===== src/rtl/lbus_regmap_param_if.sv =====
// Local-bus interface between the SPI slave (master side) and the register map
// (slave side). Strobes, address and write data live in the sclk domain, and
// the read data returns registered in the clk domain.
interface lbus_regmap_param_if #(
    parameter int ADDR_W = 16,
    parameter int DATA_W = 8
);
    logic              rd_en_sclk;
    logic              wr_en_sclk;
    logic [ADDR_W-1:0] address_sclk;
    logic [DATA_W-1:0] wdata_sclk;
    logic [DATA_W-1:0] rdata;

    modport master (
        output rd_en_sclk,
        output wr_en_sclk,
        output address_sclk,
        output wdata_sclk,
        input  rdata
    );

    modport slave (
        input  rd_en_sclk,
        input  wr_en_sclk,
        input  address_sclk,
        input  wdata_sclk,
        output rdata
    );
endinterface


===== src/rtl/lbus_regmap_param.sv =====
// Parametrised local-bus register map behind the SPI slave.
// The strobes are synchronised into clk with an edge detect. A window of RW
// control registers and RO status registers is decoded, with per-register write
// pulses and a saturating access-error counter.
// Optional feature: define REGMAP_WRITE_LOCK_EN to make offset 0 a lock register.
// Offsets 1..NUM_RW-1 are then writable only while reg0 holds 8'hA5.
module lbus_regmap_param #(
    parameter int                       ADDR_W    = 16,
    parameter int                       DATA_W    = 8,
    parameter int                       NUM_RW    = 8,
    parameter int                       NUM_RO    = 4,
    parameter logic [ADDR_W-1:0]        BASE_ADDR = '0,
    parameter logic [NUM_RW*DATA_W-1:0] RESET_VAL = '0,
    parameter logic [DATA_W-1:0]        ERR_RDATA = DATA_W'(8'hEE)
) (
    input  logic                                         clk,
    input  logic                                         rst_n,
    lbus_regmap_param_if.slave                           bus,
    input  logic [(NUM_RO > 0 ? NUM_RO*DATA_W : 1)-1:0]  status_in,
    output logic [NUM_RW*DATA_W-1:0]                     regs_out,
    output logic [NUM_RW-1:0]                            wr_pulse,
    output logic [7:0]                                   err_count
);

    localparam logic [ADDR_W-1:0] NUM_RW_A = ADDR_W'(NUM_RW);
    localparam logic [ADDR_W-1:0] TOTAL_A  = ADDR_W'(NUM_RW + NUM_RO);

    typedef enum logic [2:0] {
        ST_IDLE,
        ST_READ,
        ST_WRITE,
        ST_ERR,
        ST_WAIT
    } state_t;

    state_t state, state_next;

    logic rd_meta, rd_s, rd_d;
    logic wr_meta, wr_s, wr_d;
    logic rd_edge, wr_edge;

    logic [ADDR_W-1:0] addr_q;
    logic [DATA_W-1:0] wdata_q;
    logic [ADDR_W-1:0] offset;
    logic              in_range;
    logic              is_rw;
    logic              write_ok;
    logic              commit;
    logic [DATA_W-1:0] read_val;

    logic [DATA_W-1:0] regs [NUM_RW];

    // Two-flop synchronisers plus a delay flop for rising-edge detection
    always_ff @(posedge clk) begin
        if (!rst_n) begin
            rd_meta <= 1'b0;
            rd_s    <= 1'b0;
            rd_d    <= 1'b0;
            wr_meta <= 1'b0;
            wr_s    <= 1'b0;
            wr_d    <= 1'b0;
        end else begin
            rd_meta <= bus.rd_en_sclk;
            rd_s    <= rd_meta;
            rd_d    <= rd_s;
            wr_meta <= bus.wr_en_sclk;
            wr_s    <= wr_meta;
            wr_d    <= wr_s;
        end
    end

    assign rd_edge = rd_s & ~rd_d;
    assign wr_edge = wr_s & ~wr_d;

    assign offset   = addr_q - BASE_ADDR;
    assign in_range = offset < TOTAL_A;
    assign is_rw    = offset < NUM_RW_A;

`ifdef REGMAP_WRITE_LOCK_EN
    assign write_ok = (offset == '0) || (regs[0] == DATA_W'(8'hA5));
`else
    assign write_ok = 1'b1;
`endif

    assign commit = (state == ST_WRITE) && is_rw && write_ok;

    // Read mux: RW registers, then RO status slices, else the error pattern
    always_comb begin
        read_val = ERR_RDATA;
        for (int i = 0; i < NUM_RW; i++) begin
            if (offset == ADDR_W'(i)) read_val = regs[i];
        end
        for (int j = 0; j < NUM_RO; j++) begin
            if (offset == ADDR_W'(NUM_RW + j)) read_val = status_in[j*DATA_W +: DATA_W];
        end
    end

    // FSM state register
    always_ff @(posedge clk) begin
        if (!rst_n) state <= ST_IDLE;
        else        state <= state_next;
    end

    // Next-state logic; WAIT holds off new accesses until both strobes are low
    always_comb begin
        state_next = state;
        case (state)
            ST_IDLE: begin
                if (rd_edge && wr_edge) state_next = ST_ERR;
                else if (rd_edge)       state_next = ST_READ;
                else if (wr_edge)       state_next = ST_WRITE;
            end
            ST_READ:  state_next = in_range ? ST_WAIT : ST_ERR;
            ST_WRITE: state_next = commit ? ST_WAIT : ST_ERR;
            ST_ERR:   state_next = ST_WAIT;
            ST_WAIT:  if (!rd_s && !wr_s) state_next = ST_IDLE;
            default:  state_next = ST_IDLE;
        endcase
    end

    // Datapath: address/data capture on the detected edge, read data, register writes, error count
    always_ff @(posedge clk) begin
        if (!rst_n) begin
            addr_q    <= '0;
            wdata_q   <= '0;
            bus.rdata <= '0;
            wr_pulse  <= '0;
            err_count <= 8'd0;
            for (int i = 0; i < NUM_RW; i++) begin
                regs[i] <= RESET_VAL[i*DATA_W +: DATA_W];
            end
        end else begin
            wr_pulse <= '0;
            if (state == ST_IDLE && (rd_edge || wr_edge)) begin
                addr_q  <= bus.address_sclk;
                wdata_q <= bus.wdata_sclk;
            end
            if (state == ST_READ) begin
                bus.rdata <= read_val;
            end
            if (commit) begin
                for (int i = 0; i < NUM_RW; i++) begin
                    if (offset == ADDR_W'(i)) begin
                        regs[i]     <= wdata_q;
                        wr_pulse[i] <= 1'b1;
                    end
                end
            end
            if (state == ST_ERR && err_count != 8'hFF) begin
                err_count <= err_count + 8'd1;
            end
        end
    end

    for (genvar g = 0; g < NUM_RW; g++) begin : g_regs_out
        assign regs_out[g*DATA_W +: DATA_W] = regs[g];
    end

endmodule


===== src/flat_wrapper.sv =====
// flat-port wrapper written by rule: the top's interface ports become plain ports
module lbus_regmap_param_flat 
#(
    parameter int                       ADDR_W    = 16,
    parameter int                       DATA_W    = 8,
    parameter int                       NUM_RW    = 8,
    parameter int                       NUM_RO    = 4,
    parameter logic [ADDR_W-1:0]        BASE_ADDR = '0,
    parameter logic [NUM_RW*DATA_W-1:0] RESET_VAL = '0,
    parameter logic [DATA_W-1:0]        ERR_RDATA = DATA_W'(8'hEE)
)
  (clk, rst_n, status_in, regs_out, wr_pulse, err_count, bus_rd_en_sclk, bus_wr_en_sclk, bus_address_sclk, bus_wdata_sclk, bus_rdata);
  lbus_regmap_param_if #(.ADDR_W(ADDR_W), .DATA_W(DATA_W)) bus_i ();
  input  logic clk;
  input  logic rst_n;
  input  logic [(NUM_RO > 0 ? NUM_RO*DATA_W : 1)-1:0] status_in;
  output logic [NUM_RW*DATA_W-1:0] regs_out;
  output logic [NUM_RW-1:0] wr_pulse;
  output logic [7:0] err_count;
  input wire logic [$bits(bus_i.rd_en_sclk)-1:0] bus_rd_en_sclk;
  input wire logic [$bits(bus_i.wr_en_sclk)-1:0] bus_wr_en_sclk;
  input wire logic [$bits(bus_i.address_sclk)-1:0] bus_address_sclk;
  input wire logic [$bits(bus_i.wdata_sclk)-1:0] bus_wdata_sclk;
  output wire logic [$bits(bus_i.rdata)-1:0] bus_rdata;
  assign bus_i.rd_en_sclk = bus_rd_en_sclk;
  assign bus_i.wr_en_sclk = bus_wr_en_sclk;
  assign bus_i.address_sclk = bus_address_sclk;
  assign bus_i.wdata_sclk = bus_wdata_sclk;
  assign bus_rdata = bus_i.rdata;
  lbus_regmap_param #(.ADDR_W(ADDR_W), .DATA_W(DATA_W), .NUM_RW(NUM_RW), .NUM_RO(NUM_RO), .BASE_ADDR(BASE_ADDR), .RESET_VAL(RESET_VAL), .ERR_RDATA(ERR_RDATA)) u_core (.clk(clk), .rst_n(rst_n), .bus(bus_i), .status_in(status_in), .regs_out(regs_out), .wr_pulse(wr_pulse), .err_count(err_count));
endmodule

===== config.mk =====
export PLATFORM = ihp-sg13g2
export DESIGN_NAME = lbus_regmap_param_flat
export DESIGN_NICKNAME = d
export VERILOG_FILES = /design/src/rtl/lbus_regmap_param_if.sv /design/src/rtl/lbus_regmap_param.sv /design/src/flat_wrapper.sv
export SDC_FILE = /design/constraint.sdc
export NUM_CORES = 1
export LEC_CHECK = 0
export ABC_AREA = 1
export ABC_CLOCK_PERIOD_IN_PS = 2100
export BUFFER_PORTS_ARGS = -buffer_cell sg13g2_buf_2
export CAP_MARGIN = 10
export CORE_MARGIN = 25
export CORE_UTILIZATION = 50
export CTS_CLUSTER_SIZE = 7
export DETAILED_ROUTE_END_ITERATION = 10
export GPL_TIMING_DRIVEN = 0
export HOLD_SLACK_MARGIN = 0.08
export PLACE_DENSITY = 0.84
export SETUP_SLACK_MARGIN = 0.2
export SYNTH_ARGS = -nofsm -noshare
export SYNTH_HDL_FRONTEND = slang
export SYNTH_SLANG_ARGS = --single-unit
export TNS_END_PERCENT = 30

===== constraint.sdc =====
create_clock -name clk -period 2.1 [get_ports clk]
set_input_delay 0.105 -clock clk [delete_from_list [all_inputs] [get_ports clk]]
set_output_delay 0.105 -clock clk [all_outputs]
set_load 0.05 [all_outputs]

# Word level (Yosys, flattened, before mapping)
# Memories as Yosys holds them, arrays and structs flattened.
# Cells that the tools add are included.
# word_totals
register_bits,57
ram_bits,64
inputBits,60
output_inout_bits,88
word_cells,118
mem_count,1
# classes
n_addsub,1
magnitude_cmp,2
eq_ne,18
n_mux,60
bitwise_logic,12
reduce_logical,12
# memory_table
memory,depth,word_bits,rd,rd_clocked_by_memory_dff,write_ports,line,text
u_core.regs,8,8,8,0,8,lbus_regmap_param.sv:51,logic [DATA_W-1:0] regs [NUM_RW];
# ops
op,count
$mux 8,20
$eq 16x3->1 const B,4
$eq 16x4->1 const B,4
$mux 1,33
$eq 16x2->1 const B,2
$lt 16x4->1 const B,2
$mux 3,6
$eq 16x1->1 const B,1
$logic_not 16->1,1
$pmux 3 s5,1
$add 8x1->8 const B,1
$ne 8x8->1 const B,1
$or 1x1->1,8
$eq 3x2->1 const B,2
$logic_and 1x1->1,5
$ne 4x1->1 const B,1
$reduce_and 2->1,2
$eq 3x1->1 const B,1
$eq 3x3->1 const B,1
$logic_not 3->1,1
$and 1x1->1,2
$logic_not 1->1,2
$ne 2x1->1 const B,1
$not 1->1,2
$logic_or 1x1->1,1

# Logic depth before layout (Yosys ltp)
# Gate-level depths: netlist of run 1.
# logic_depth
ltp_word,13
mapped_depth,17
mapped_depth_nobuf,16

# Worst setup path before layout of run 1
# No wires, ideal clock.
# synth_path
path_type,register to register
start,reg u_core.addr_q[8]
end,reg u_core.bus.rdata[6] (netlist name)
setup_time_ps,126
arrival_time_ps,1174
t_required_ps,1974
slack_ps,799
path_stages_with_launch,18
n_path_buf,1
period_less_slack_ps,1301
cell_sequence,dfrbpq_1 nor2_2 nand2_2 nor2_2 and2_1 buf_8 nand2_2 inv_4 a21oi_2 nand2_2 nand2_2 nand2_1 nand2_1 nand2_1 nand2_1 nand2_1 nand3_1 a21oi_1
# synth_via
elab_chain_cells,13
word_cells_on_any_way,24
classes_between,11 x eq/ne; 12 x mux; 1 x reduce/logical
# synth_rtl
item,line,text
from (decl),lbus_regmap_param.sv:42,logic [ADDR_W-1:0] addr_q;
from (signal assigned),lbus_regmap_param.sv:135,addr_q <= bus.address_sclk;
$logic_not 16->1,lbus_regmap_param.sv:91,if (offset == ADDR_W'(i)) read_val = regs[i];
$mux 8 (8 in series),lbus_regmap_param.sv:91,
$mux 8 (3 in series),lbus_regmap_param.sv:94,if (offset == ADDR_W'(NUM_RW + j)) read_val = status_in[j*DATA_W +: DATA_W];
$mux 8 (*),lbus_regmap_param.sv:94,
# Mark *: on every way between the ends. The rest lies on a longest branch, timed or not.
# A chain may end at the register's enable or synchronous reset.

# Worst setup path in the final report of run 1
# layout_path
start,reg u_core.addr_q[15]
end,reg u_core.bus.rdata[0] (netlist name)
# layout_via
elab_chain_cells,13
word_cells_on_any_way,24
classes_between,11 x eq/ne; 12 x mux; 1 x reduce/logical
# layout_rtl
item,line
$logic_not 16->1,lbus_regmap_param.sv:91
$mux 8 (8 in series),lbus_regmap_param.sv:91
$mux 8 (3 in series),lbus_regmap_param.sv:94
$mux 8 (*),lbus_regmap_param.sv:94
# Marked as above.

==> results of run 1 <==
[per-layer routing]
layer | global-route usage, % | vias up
Metal5 | 0 | -
Metal3 | 15.8 | 337
Metal2 | 26.9 | 2870
Metal4 | 1.08 | 4
Metal1 | - | 3068
[synth_stat cells (all sizes together), types with 6 or more instances]
library cell	n
a21oi	66
a22oi	6
buf	20
dfrbpq	121
inv	91
nand2	144
nand2b	13
nand3	20
nor2	72
nor2b	11
nor3	17
o21ai	99
[cell type report]
cell class                 count  area [µm²]  share of cell area (%)
timing repair buffer         234        2430                    15.6
buffer                        20         180                    1.15
multi-input combinational    466        4090                    26.2
clock buffer                  49        1500                    9.65
clock inverter                 7        38.1                   0.244
inverter                      91         544                    3.49
tie                          121         878                    5.63
sequential                   121        5930                    38.1
[registers in the layout, indices dropped and copies added (netlist names), 3 cells and up]
| name | count |
|---|---|
| u_core.state | 3 |
| u_core.bus.rdata | 8 |
| u_core.addr_q | 16 |
| u_core.err_count | 8 |
| u_core.regs | 64 |
| u_core.wr_pulse | 8 |
| u_core.wdata_q | 8 |
[power breakdown]
group          total (mW)  internal (mW)  switching (mW)
Sequential           3.46           3.38          0.0713
Combinational        1.42          0.473           0.943
Clock                3.17           2.26           0.908
[stage by stage]
stage	power (mW)	cell area (µm²)	util [%]	hold WS, ns	worst slack (ns)
2_1_floorplan	4.28	11600	-	0.188	0.799
4_1_cts	7.93	15500	73.9	0.0854	0.227
3_3_place_gp	4.63	12900	61.7	0.244	0.518
6_report	8.04	15600	74.4	0.109	0.268
5_1_grt	8.32	15600	74.4	0.120	0.175
3_5_place_dp	4.70	13100	62.6	0.247	0.372
[how the worst min path moves through the flow]
stage                                    from                          endpoint  slack (ns)  cells past startpoint
CTS                              status_in[7]  u_core.bus.rdata[7]$_SDFFE_PN0P_        0.09                      7
global placement    u_core.wr_meta$_SDFF_PN0_            u_core.wr_s$_SDFF_PN0_        0.24                      2
finish                           status_in[3]  u_core.bus.rdata[3]$_SDFFE_PN0P_        0.11                      7
detailed placement  u_core.rd_meta$_SDFF_PN0_            u_core.rd_s$_SDFF_PN0_        0.25                      2
floorplan                      bus_rd_en_sclk         u_core.rd_meta$_SDFF_PN0_        0.19                      2
global route                     status_in[4]  u_core.bus.rdata[4]$_SDFFE_PN0P_        0.12                      5
[worst max-delay path: cells and delay by family (launching register included)]
| family | cells | cell delay [ns] |
|---|---|---|
| buf+inv | 4 | 0.65 |
| compound gates | 3 | 0.49 |
| simple gates | 5 | 0.39 |
| flops | 1 | 0.19 |
[kinds of logic (layout without fill, tap and decap cells)]
logic type,Yosys count,in the layout,share of synthesized area [%]
AOI/OAI and AO/OA,175,175,15.2
xor gates and xnor gates,1,1,0.135
buffers and inverters,111,401,6.72
DFF,121,121,55.3
other,1,121,0.0677
and+or+nand+nor,290,290,22.6
[timing repair]
action | CTS | global route
gates resized for setup | 0 | 11
endpoints found under the setup margin | 0 | 4
setup buffers | 0 | 12
hold buffers | 51 | 0
hold endpoints to repair | 34 | 0
==> results.cfg, run 1 <==
[run_status]
run_status = complete, but fails checks
violations = fanout limit

[routing]
dr_wl_metal3_mm = 12.9
totalWireLength_mm = 31.2
wl_per_cell_um = 28.1
wl_metal4_mm = 2.79
top_layer_used = Metal5
drtAntennaViolNets = 0
via_per_inst = 5.66
dr.first_iter.drc_count = 525
drc = 0
drtPass1Iterations = 5
num_vias = 6279
routedLengthmetal2_mm = 15.5

[timing]
finalCritPeriodShare_pct = 87.2
fin_crit_ns = 1.83
relSlewSlack_pct = 84.1
drv_fanout = 1
hold_violations = 0
rsz0062_at_grt = true
finalSetupViolCount = 0
worst_slew_pin_slew_ns = 0.399
clock.fmax_mhz = 546
fin_tns_setup_ns = 0
drv_slew = 0
finClkSkew_ns = 0.0103

[placement]
dp_cells = 991
hpwl_mm = 22.1
gp_congestion = 0.556
port_buffers = 146

[cts]
h-tree-depth = 5
cts_buffers = 49
clk-insertion-delay-late_ns = 0.37
cts_tree = done
path_clk_slew_ns = 0.02
clock_path_buffers = 3
cts-root-buf = buf_8
cts_sinks = 121

[power]
peakVddDrop_mv = 9.07
power_density_nw_per_um2 = 516
p_leak_nw = 469

[floorplanning]
die_area_um2 = 38600
pin_count = 148
die_h_um = 196
num_rows = 38
coreArea_um2 = 21000
die_w_um = 196
start_util_pct = 51.2
well_tap_count = 0

[synth]
ys_ff_latch = 121
avgSynthCellArea_um2 = 15.3
yosys_warnings = 1
ys_seq_area_share_pct = 55.3
yosys.area.top_type = dfrbpq_1
netlist_top_cells_area = dfrbpq_1 55%, nand2_1 8.7%, o21ai_1 8.4%
synth_cells = 699
synthesis.area_um2 = 10700
synthFlopType = dfrbpq_1
synth_top_area_share_pct = 55.3
ys_types = 31

[setup_path]
slowest_stage = dlygate4sd3_1
path_class = reg -> reg
crit_chain = nor2_2, nand2_2, nor2_2, buf_1, nand3_1, buf_2, inv_1, a221oi_1, nand4_1, a221oi_1, a21oi_1, dlygate4sd3_1
crit_start = u_core.addr_q[15]$_SDFFE_PN0P_
arrival_ns = 2.08
critPathLaunchType = register
r2r_slack_ns = 0.27
required_ns = 2.35
end_kind = register
critPathCapture = u_core.bus.rdata[0]$_SDFFE_PN0P_
r2r-end = u_core.bus.rdata[0]$_SDFFE_PN0P_
worstReg2RegStart = u_core.addr_q[15]$_SDFFE_PN0P_
rr_worst_depth = 12
slowest_delay_ns = 0.39
cp_max_fo = 6

[finish]
stdcell_count = 1109
final_cell_mix = 153 x buf_2, 126 x nand2_1, 121 x tiehi
drive_gt1_share_pct = 24.1
fillers = 870
diodes = 0
nNetsFinal = 1164
final_common_cell = buf_2
areaGrowthSynthToFinish_pct = 45.3

[min_path]
hold_class = in -> reg

[global_route]
grt_max_degree = 17
grt_pass1_wl_mm = 45.3
grt_pass1_vias = 5995
grt.total_usage_pct = 10.6
overflow = 0
grt_antenna_before_repair = 0

[job]
drv_cap = 0
(Power assumes the default switching activity.)
==> run 2, diff against run 1 <==
--- a/config.mk
+++ b/config.mk
@@ -11,6 +11,7 @@
 export CAP_MARGIN = 10
 export CORE_MARGIN = 25
 export CORE_UTILIZATION = 50
+export CTS_BUF_LIST = sg13g2_buf_16
 export CTS_CLUSTER_SIZE = 7
 export DETAILED_ROUTE_END_ITERATION = 10
 export GPL_TIMING_DRIVEN = 0
==> run 2 against run 1 <==
  * Total power up 15%
  * Largest power group is now clock
  * Clock power is 41% higher
  * Clock-buffer cell count did not move
  * Via count decreased by 2.8%
  * The run still ends with fanout limit unresolved
==> results.cfg, run 2 (synthesis results as in run 1) <==
[setup_path]
end_kind = register
slowest_stage = buf_1
critPathLaunchType = register
path_buf_inv = 4
path_class = reg -> reg
slowest_delay_ns = 0.19
cpMostUsedCell = nand2_1
arrival_ns = 1.92
worstReg2RegStart = u_core.addr_q[8]$_SDFFE_PN0P_
crit_chain = nor2_2, nand2_2, nor2_2, and2_1, buf_8, inv_2, nor2b_2, buf_4, buf_1, a21oi_1, nand2_1, nand2_1, nand2_1, nand2_1, nand2_1, nand3_1, a21oi_1
r2r_slack_ns = 0.33
cp_max_fo = 8
critPathTopFamily = simple AND/OR/NAND/NOR gates
crit_start = u_core.addr_q[8]$_SDFFE_PN0P_
required_ns = 2.25

[finish]
final_cell_mix = 152 x buf_2, 128 x nand2_1, 121 x dfrbpq_1, 121 x tiehi, 99 x o21ai_1
diodes = 0
regMostFlops = u_core.regs
areaGrowthSynthToFinish_pct = 48.2
fillers = 841
largestRegisters = u_core.regs x64, u_core.addr_q x16
postLayoutCellArea_um2 = 15900
stdcell_count = 1079
fin_util_pct = 75.8
final_common_cell = buf_2
drive_gt1_share_pct = 23.9
largest_reg_flops = 64
nNetsFinal = 1134

[routing]
drtAntennaViolNets = 0
top_layer_used = Metal4
wl_metal4_mm = 2.27
drtPass1Iterations = 4
via_per_inst = 5.66
dr_wl_metal3_mm = 12.8
dr.first_iter.drc_count = 407
totalWireLength_mm = 30.6
wl_per_cell_um = 28.3
drc = 0
num_vias = 6106
routedLengthmetal2_mm = 15.5

[timing]
hold_violations = 0
drv_fanout = 1
finalSetupViolCount = 0
rsz0062_at_grt = true
fin_tns_setup_ns = 0
fin_crit_ns = 1.77
whs_ns = 0.103
finalCritPeriodShare_pct = 84.3
drv_slew = 0
worst_slew_pin_slew_ns = 0.393
relSlewSlack_pct = 84.3
clock.fmax_mhz = 565
finClkSkew_ns = 0.00798

[cts]
clk-insertion-delay-late_ns = 0.28
clock_path_buffers = 3
cts_sinks = 121
cts_tree = done
cts_buffers = 49
cts-root-buf = buf_16
h-tree-depth = 5
path_clk_slew_ns = 0.02

[min_path]
hp-start = status_in[26]
hold_class = in -> reg

[floorplanning]
pin_count = 148
num_rows = 38
die_w_um = 196
coreArea_um2 = 21000
die_area_um2 = 38600
die_h_um = 196
start_util_pct = 51.2
well_tap_count = 0

[power]
power_density_nw_per_um2 = 582
peakVddDrop_mv = 16.7
p_leak_nw = 466

[global_route]
grt_pass1_wl_mm = 45.0
overflow = 0
grt_antenna_before_repair = 0
grt_pass1_vias = 5859
grt.total_usage_pct = 10.5
grt_max_degree = 17

[job]
drv_cap = 0

[placement]
dp_cells = 991
hpwl_mm = 22.1
port_buffers = 146
placed_cell_area_um2 = 13100
gp_congestion = 0.556

[run_status]
run_status = complete, but fails checks
violations = fanout limit
-- run 2: cell types whose count changed in the layout (fill, tap and decap cells not counted), sizes merged --
cell,delta
dlygate4sd3,-18
buf,-12
-- run 2: report_power, final --
part	switching (mW)	internal (mW)
clock network	1.10	3.38
logic	0.906	0.412
registers	0.0700	3.39
total	2.08	7.18
-- run 2: final timing paths --
check,end,cells after the start
worst max-delay path,u_core.bus.rdata[6]$_SDFFE_PN0P_,17
worst max register to register,u_core.bus.rdata[6]$_SDFFE_PN0P_,17
worst min register to register,u_core.rd_s$_SDFF_PN0_,2
worst min-delay path,u_core.bus.rdata[2]$_SDFFE_PN0P_,5
-- run 2: through the flow --
stage               setup slack (ns)  power, mW
CTS                            0.334       9.24
floorplan                      0.799       4.28
global route                   0.193       9.54
global placement               0.518       4.63
detailed placement             0.372       4.70
finish                         0.331       9.26
-- run 2: per-layer routing --
layer	GRT usage [%]	up-vias
Metal4	0.774	0
Metal5	0	-
Metal3	15.5	282
Metal2	27.1	2822
Metal1	-	3002
-- run 2: area by class of cell --
type / count / area (µm²) / area share (%)
buffer: 20 / 178 / 1.12
clock buffer: 49 / 2220 / 14.0
clock inverter: 7 / 38.1 / 0.240
inverter: 91 / 543 / 3.41
multi-input combinational: 466 / 4070 / 25.6
sequential: 121 / 5930 / 37.3
tie: 121 / 878 / 5.52
timing repair buffer: 204 / 2040 / 12.8
-- run 2: tightest hold or removal path: stages --
cell	delay, ns
buf_2	0.06
inv_1	0.03
a21oi_1	0.06
nand3_1	0.05
a21oi_1	0.05
-- run 2: repair_timing --
action,4_1_cts,5_1_grt
hold buffers,32,0
setup endpoints to repair,0,2
setup buffers,0,0
resized for setup,0,1
hold endpoints to repair,31,0
